[src/rtl/sram_arb_pkg.sv]
// Shared types and constants for the opcode SRAM read arbiter.
package sram_arb_pkg;

    localparam int unsigned ADDR_W = 8;
    localparam int unsigned DATA_W = 8;
    // Wide enough for the longest legal read latency (7).
    localparam int unsigned LAT_W  = 3;

    // FSM encoding
    localparam logic [0:0] IDLE   = 1'b0;
    localparam logic [0:0] ACCESS = 1'b1;

    // Requester ids
    localparam logic REQ_FETCH = 1'b0;
    localparam logic REQ_DBG   = 1'b1;

    // Context of the access in flight.
    typedef struct packed {
        logic id;    // winning requester
        logic oor;   // latched address was out of range
        logic coll;  // load seen during the access
    } rd_ctx_t;

    // True when addr does not name a valid SRAM location.
    function automatic logic addr_oor(input logic [ADDR_W-1:0] addr,
                                      input int unsigned       max_addr);
        return {1'b0, addr} >= (ADDR_W + 1)'(max_addr);
    endfunction

endpackage

[src/rtl/sram_read_arbiter_rr_pick2.sv]
// Two-way round-robin selector: a lone requester wins, a tie goes to the
// requester that was not granted last.
module rr_pick2
    import sram_arb_pkg::*;
(
    input  logic [1:0] req,
    input  logic       last_gnt,
    output logic       any,
    output logic       winner
);

    // Pick the winner for this cycle.
    always_comb begin
        any    = |req;
        winner = REQ_FETCH;
        if (req == 2'b11) begin
            winner = ~last_gnt;
        end else if (req[1]) begin
            winner = REQ_DBG;
        end
    end

endmodule

[src/rtl/sram_read_arbiter.sv]
// Shares the opcode SRAM read port between the fetcher (port 0) and the
// debug reader (port 1). One read is in flight at a time; the response
// pulse lands in the first IDLE cycle, which may also start the next read.
module sram_read_arbiter
    import sram_arb_pkg::*;
#(
    parameter int unsigned MAX_ADDR = 8,
    // Cycles from address valid to data sampled; legal range 1..7.
    parameter int unsigned RD_LAT   = 1
) (
    input  logic              clk,
    input  logic              rst,
    input  logic              load,
    input  logic              req0,
    input  logic [ADDR_W-1:0] addr0,
    output logic              gnt0,
    output logic              rvalid0,
    output logic [DATA_W-1:0] rdata0,
    output logic              err0,
    input  logic              req1,
    input  logic [ADDR_W-1:0] addr1,
    output logic              gnt1,
    output logic              rvalid1,
    output logic [DATA_W-1:0] rdata1,
    output logic              err1,
    output logic              sram_load,
    output logic [ADDR_W-1:0] sram_address,
    input  logic [DATA_W-1:0] sram_data,
    output logic              busy
);

    logic [0:0]        state_q, state_d;
    logic              last_gnt_q, last_gnt_d;
    rd_ctx_t           ctx_q, ctx_d;
    logic [LAT_W-1:0]  lat_cnt_q, lat_cnt_d;
    logic [ADDR_W-1:0] addr_q, addr_d;
    logic [1:0]        gnt_q, gnt_d;
    logic [1:0]        rvalid_q, rvalid_d;
    logic [1:0]        err_q, err_d;
    logic [DATA_W-1:0] rdata0_q, rdata0_d;
    logic [DATA_W-1:0] rdata1_q, rdata1_d;

    logic              pick_any_c;
    logic              pick_winner_c;
    logic [ADDR_W-1:0] pick_addr_c;
    logic [DATA_W-1:0] rdata_cap_c;
    logic              last_beat_c;

    rr_pick2 u_pick (
        .req      ({req1, req0}),
        .last_gnt (last_gnt_q),
        .any      (pick_any_c),
        .winner   (pick_winner_c)
    );

    assign pick_addr_c = (pick_winner_c == REQ_DBG) ? addr1 : addr0;
    // Out-of-range reads return zero instead of whatever the SRAM drives.
    assign rdata_cap_c = ctx_q.oor ? '0 : sram_data;
    assign last_beat_c = (lat_cnt_q == LAT_W'(RD_LAT - 1));

    // Next-state and next-output logic.
    always_comb begin
        state_d    = state_q;
        last_gnt_d = last_gnt_q;
        ctx_d      = ctx_q;
        lat_cnt_d  = lat_cnt_q;
        addr_d     = addr_q;
        gnt_d      = 2'b00;
        rvalid_d   = 2'b00;
        err_d      = 2'b00;
        rdata0_d   = rdata0_q;
        rdata1_d   = rdata1_q;

        case (state_q)
            IDLE: begin
                if (!load && pick_any_c) begin
                    state_d    = ACCESS;
                    last_gnt_d = pick_winner_c;
                    ctx_d.id   = pick_winner_c;
                    ctx_d.oor  = addr_oor(pick_addr_c, MAX_ADDR);
                    ctx_d.coll = 1'b0;
                    lat_cnt_d  = '0;
                    gnt_d      = {pick_winner_c == REQ_DBG,
                                  pick_winner_c == REQ_FETCH};
                    // An invalid address never reaches the SRAM bus.
                    if (!addr_oor(pick_addr_c, MAX_ADDR)) begin
                        addr_d = pick_addr_c;
                    end
                end
            end
            ACCESS: begin
                ctx_d.coll = ctx_q.coll | load;
                if (last_beat_c) begin
                    state_d  = IDLE;
                    rvalid_d = {ctx_q.id == REQ_DBG, ctx_q.id == REQ_FETCH};
                    err_d    = {2{ctx_q.oor | ctx_q.coll | load}} & rvalid_d;
                    if (ctx_q.id == REQ_FETCH) begin
                        rdata0_d = rdata_cap_c;
                    end else begin
                        rdata1_d = rdata_cap_c;
                    end
                end else begin
                    lat_cnt_d = lat_cnt_q + LAT_W'(1);
                end
            end
            default: begin
                state_d = IDLE;
            end
        endcase
    end

    // State and output registers; reset makes port 0 win the first tie.
    always_ff @(posedge clk) begin
        if (rst) begin
            state_q    <= IDLE;
            last_gnt_q <= REQ_DBG;
            ctx_q      <= '0;
            lat_cnt_q  <= '0;
            addr_q     <= '0;
            gnt_q      <= 2'b00;
            rvalid_q   <= 2'b00;
            err_q      <= 2'b00;
            rdata0_q   <= '0;
            rdata1_q   <= '0;
        end else begin
            state_q    <= state_d;
            last_gnt_q <= last_gnt_d;
            ctx_q      <= ctx_d;
            lat_cnt_q  <= lat_cnt_d;
            addr_q     <= addr_d;
            gnt_q      <= gnt_d;
            rvalid_q   <= rvalid_d;
            err_q      <= err_d;
            rdata0_q   <= rdata0_d;
            rdata1_q   <= rdata1_d;
        end
    end

    assign gnt0         = gnt_q[0];
    assign gnt1         = gnt_q[1];
    assign rvalid0      = rvalid_q[0];
    assign rvalid1      = rvalid_q[1];
    assign err0         = err_q[0];
    assign err1         = err_q[1];
    assign rdata0       = rdata0_q;
    assign rdata1       = rdata1_q;
    assign sram_address = addr_q;
    assign sram_load    = load;
    assign busy         = (state_q != IDLE) | load;

endmodule

[config.mk]
export PLATFORM = asap7
export DESIGN_NAME = sram_read_arbiter
export DESIGN_NICKNAME = d
export VERILOG_FILES = /design/src/rtl/sram_arb_pkg.sv /design/src/rtl/sram_read_arbiter_rr_pick2.sv /design/src/rtl/sram_read_arbiter.sv
export SDC_FILE = /design/constraint.sdc
export NUM_CORES = 1
export LEC_CHECK = 0
export BUFFER_PORTS_ARGS = -buffer_cell BUFx2_ASAP7_75t_R
export CORE_AREA = 1.2 1.2 9.2 9.4
export CORNER = BC
export CTS_CLUSTER_DIAMETER = 20
export DETAILED_ROUTE_END_ITERATION = 10
export DIE_AREA = 0 0 10.4 10.6
export GPL_TIMING_DRIVEN = 0
export PLACE_DENSITY_LB_ADDON = 0.08
export SYNTH_ARGS = -nofsm -noshare
export SYNTH_HDL_FRONTEND = slang
export SYNTH_SLANG_ARGS = --single-unit
[constraint.sdc]
# times in ps, capacitances in fF
create_clock -name clk -period 418 [get_ports clk]
set_input_delay 83.6 -clock clk [delete_from_list [all_inputs] [get_ports clk]]
set_output_delay 83.6 -clock clk [all_outputs]
set_load 0.5 [all_outputs]
After elaboration in Yosys (flattened, before gate mapping)
Index checks and enable logic that the tools add are counted.
{ "op_classes": {"add_sub_neg": 1, "multipliers": 0, "div_mod_pow": 0, "order_cmp": 1, "n_eq_ne": 3, "shifts": 0, "mux": 12, "n_bitwise": 12, "reduce_logical": 11} }
{ "op_table": {"columns": ["operator", "n"], "rows": [
  ["two-way mux 8 bit", 2],
  ["AND reduction 3 bit", 3],
  [">= comparator 8 x 4 -> 1 bit, second input constant", 1],
  ["inverter 1 bit", 7],
  ["two-way mux 3 bit", 2],
  ["case mux 3 bit (2 select lines)", 1],
  ["OR reduction 3 bit", 2],
  ["two-way mux 1 bit", 5],
  ["inequality test 2 bit, second input constant", 2],
  ["bitwise OR 1 bit", 4],
  ["case mux 1 bit (2 select lines)", 2],
  ["AND reduction 2 bit", 2],
  ["adder 3 x 1 -> 3 bit, second input constant", 1],
  ["zero test 3 bit", 1],
  ["AND 2 bit", 1],
  ["== test 2 bit, second input constant", 1],
  ["OR reduction 2 bit", 1],
  ["logical AND 1 bit", 1],
  ["zero test 1 bit", 1]
]} }
{ "totals": {"ff_bits": 38, "latchBits": 0, "mem_bits_rw": 0, "romBits": 0, "input_bits": 29, "output_inout_bits": 32, "elab_cells": 52, "memories": 0} }

Depth between registers and ports, before layout
{ "logic_depth": {"ltp_word": 6, "depth_mapped": 6, "mapped_depth_nobuf": 5} }

By module
A second synthesis with hierarchy kept.
{ "hier_totals": {"hier_cells": 192, "area_unflattened_um2": 24.699} }
{ "by_module_without_submodules": {"columns": ["mod", "n_inst", "cells_each", "area_each_um2", "seq_area_each_um2"], "rows": [
  ["sram_read_arbiter", 1, 189, 24.436, 11.081],
  ["rr_pick2", 1, 3, 0.262, 0.000]
]} }

Worst setup path before layout
No wires, ideal clock.
{ "synth_timing": {"path_type": "input port to flip-flop", "startpoint": "input port addr1[7]", "endpoint": "register addr_q[3] (netlist: sram_address[3])", "arrival_time_ps": 182.9, "t_required_ps": 406.9, "setup_slack_ps": 224.1, "stages": 6, "n_path_buf": 1, "cell_sequence": "OR5x1 AOI211x1 AO21x2 AO21x1 BUFx6f NOR2x1"} }
{ "synth_via": {"elab_chain_cells": 4} }
{ "synth_rtl": {"columns": ["element", "line_no", "rtl"], "rows": [
  ["start, declared", "sram_read_arbiter.sv:21", "input logic [ADDR_W-1:0] addr1,"],
  ["two-way mux 8 bit", "sram_read_arbiter.sv:56", "assign pick_addr_c = (pick_winner_c == REQ_DBG) ? addr1 : addr0;"],
  [">= comparator 8 x 4 -> 1 bit", "sram_arb_pkg.sv:27", "return {1'b0, addr} >= (ADDR_W + 1)'(max_addr);"],
  ["inverter 1 bit (no source line)", null, null],
  ["AND reduction 3 bit (no source line)", null, null],
  ["end signal, assigned", "sram_read_arbiter.sv:130", "addr_q <= addr_d;"],
  ["end, declared", "sram_read_arbiter.sv:36", "logic [ADDR_W-1:0] addr_q, addr_d;"]
]} }
Every way passes these cells.
A chain may end at the register's enable or synchronous reset.

Final worst setup path
{ "layout_timing": {"startpoint": "input port load", "endpoint": "output port busy"} }
{ "layout_via": {"elab_chain_cells": 1} }
{ "layout_rtl": {"columns": ["element", "line_no", "rtl"], "rows": [
  ["start, declared", "sram_read_arbiter.sv:13", "input logic load,"],
  ["bitwise OR 1 bit", "sram_read_arbiter.sv:149", "assign busy = (state_q != IDLE) | load;"],
  ["end, declared", "sram_read_arbiter.sv:29", "output logic busy"]
]} }
Every way passes these cells.

==> results.sh <==
export IMPL_status="finished, final reports clean"
export IMPL_routed_via_density=5.566
export IMPL_fmax_mhz=4606
export IMPL_place_gp_congestion=0.5280
export IMPL_clk_latency_ps=39
export IMPL_die_h_um=10.60
export IMPL_synth_cells=201
export IMPL_ios=61
export IMPL_yosysTopAreaCell="DFFHQNx1"
export IMPL_start_util_pct=39.17
export IMPL_vias=1820
export IMPL_diodes=0
export IMPL_p_per_area_nw_per_um2=10080
export IMPL_synth_fp_nets=230
export IMPL_max_cap_violations=0
export IMPL_min_period_ps=217.1
export IMPL_cts_setup_buffers=0
export IMPL_timing_rr_start="state_q"
export IMPL_hold_slack_ps=37.71
export IMPL_hold_class="reg -> reg"
export IMPL_hold_viol=0
export IMPL_vdd_drop_max_v=0.002415
export IMPL_ys_warn_count=1
export IMPL_nets=297
export IMPL_drtIter0Drc=38
export IMPL_p_leak_nw=19.34
export IMPL_cts_buffer_depth=2
export IMPL_ys_seq_area_share_pct=45.51
export IMPL_endpoint_kind="primary output"
export IMPL_yosys_register_bits=38
export IMPL_tns_ps=0
export IMPL_grt_max_degree=13
export IMPL_switchingPower_uw=77.08
export IMPL_drtPass1Iterations=3
export IMPL_crit_required_ps=334
export IMPL_path_max_fanout=3
export IMPL_cpMostUsedCell="BUFx2"
export IMPL_finalClockSkew_ps=3.133
export IMPL_cp_data_arrival_time_ps=133
export IMPL_clkPwrFrac_pct=37.1
export IMPL_critPathMaxStageDelay_ps=16
export IMPL_switching_share_pct=24.22
export IMPL_path_cells="BUFx2, INVx2, NAND2x2, BUFx2"
export IMPL_hold_start="sram_address[4]"
export IMPL_final_area_um2=31.57
export IMPL_core_um2=62.15
export IMPL_synth_area_leaders="DFFHQNx1, AO21x1, AND3x1, INVx1, NOR2x1"
export IMPL_slew_viol_final=0
export IMPL_cpMaxStageDelayCell="BUFx2"
export IMPL_yosysTopAreaCellShare_pct=45.51
export IMPL_dieArea_um2=110.2
export IMPL_layout_commonest_cell="BUFx2"
export IMPL_grt_use_total_pct=5.483
export IMPL_crit_type="in -> out"
export IMPL_synthToLayoutAreaGrowth_pct=29.64
export IMPL_antenna_left=0
export IMPL_cts_root_buffer="BUFx2"
export IMPL_dieWidth_um=10.40
export IMPL_holdBufCountCts=0
export IMPL_worst_slew_pin_slew_ps=54.86
export IMPL_hpwlAfterDp_um=378.7
export IMPL_cpLargestDelayFamily="buffers and inverters"
export IMPL_setup_viol=0
export IMPL_clkSinkCount=38
export IMPL_syn_area_per_cell_um2=0.1211
export IMPL_core_rowCount=29
export IMPL_overflow=0
export IMPL_drc_errors=0
export IMPL_netlist_cell_type_count=24
export IMPL_path_buf_inv=3
export IMPL_drive_gt1_share_pct=36.80
export IMPL_internal_power_uw=241.2
export IMPL_htree_levels=2
export IMPL_rsz0062_at_grt="no"
export IMPL_startpoint_type="input pin"
export IMPL_wl_um=486
export IMPL_combinationalPowerShare_pct=16.6
export IMPL_cts_clk_slew_worst_paths_ps=26
export IMPL_placed_area_um2=30.41
export IMPL_cts_resized=0
export IMPL_power_frac_seq_pct=46.3
export IMPL_timing_final_crit_share_pct=51.94
export IMPL_synth_area_um2=24.35
export IMPL_final_cell_mix="BUFx2, AO21x1, INVx1, DFFHQNx1, AND3x1"
export IMPL_grt_pass1_vias=1805
export IMPL_cts_tree="built"
export IMPL_wire_per_inst_um=1.486
export IMPL_io_buffer_count=60
export IMPL_setup_worst_path_start="load"
export IMPL_slew_headroom_pct=82.86
export IMPL_n_fill_cell=359
export IMPL_numCtsBuffers=5
export IMPL_grt_first_pass_wirelength_um=772
[path summary, 6_finish.rpt]
kind	endpoint	slack, ps	cells after the start
max	busy	201	4
min	sram_address[4]	38	1
max reg2reg	rdata1[7]	253	5
min reg2reg	sram_address[4]	38	1
[per-stage QoR]
stage	instances	setup WS, ps	power, mW	util [%]
detailed placement	319	200.4	0.2060	48.93
floorplan	201	224.1	0.1896	-
global route	327	199.0	0.3263	50.79
finish	327	200.9	0.3183	50.79
CTS	327	200.5	0.3199	50.79
global placement	319	200.4	0.2059	48.93
[layout make-up]
| class | instances | area [um^2] | area share [%] |
|---|---|---|---|
| Buffer | 12 | 1.050 | 3.326 |
| Clock buffer | 8 | 1.152 | 3.649 |
| Tap cell | 58 | 1.691 | 5.358 |
| Sequential cell | 38 | 11.08 | 35.10 |
| Multi-Input combinational cell | 110 | 10.38 | 32.89 |
| Inverter | 41 | 1.837 | 5.820 |
| Timing Repair Buffer | 60 | 4.374 | 13.86 |
[metal layers]
layer	global-route usage, %	vias up	wire [um]
M6	0	0	0
M4	2.598	39	41
M5	2.899	0	32
M1	-	774	-
M7	0	-	0
M3	10.23	86	216
M2	11.26	921	195
[power groups by stage]
stage	Combinational [mW]	Clock, mW	Sequential, mW
finish	0.0529	0.118	0.147
global route	0.0558	0.123	0.148
CTS	0.0534	0.119	0.147
detailed placement	0.0532	0	0.153
global placement	0.0531	0	0.153
floorplan	0.0370	0	0.153
[sequential cells by signal (all words and copies together) (netlist names)]
| name | count |
|---|---|
| sram_address | 8 |
| lat_cnt_q | 3 |
| rvalid_q | 2 |
| ctx_q | 3 |
| rdata1 | 8 |
| state_q | 1 |
| err_q | 2 |
| last_gnt_q | 1 |
| rdata0 | 8 |
| gnt_q | 2 |
[synth_stat cells]
cell type,count
NAND2x1,8
INVx1,38
AOI211x1,2
OR2x2,3
BUFx6f,2
OR5x1,2
NOR2x1,10
NAND2x2,2
OAI21x1,4
BUFx2,8
DFFHQNx1,38
OA211x2,1
AO21x2,2
AO21x1,41
AND3x1,20
AND2x2,3
OA21x2,2
OR3x1,4
AND3x2,1
AOI21x1,3
AND4x2,1
BUFx3,2
INVx2,3
XOR2x2,1
[kinds of logic after synthesis]
| group | after synthesis | share of synthesized area, % |
|---|---|---|
| simple gates | 54 | 20.30 |
| buf+inv | 53 | 11.86 |
| flops | 38 | 45.51 |
| compound gates | 55 | 21.68 |
| xor+xnor | 1 | 0.6587 |
(Power assumes the default switching activity.)
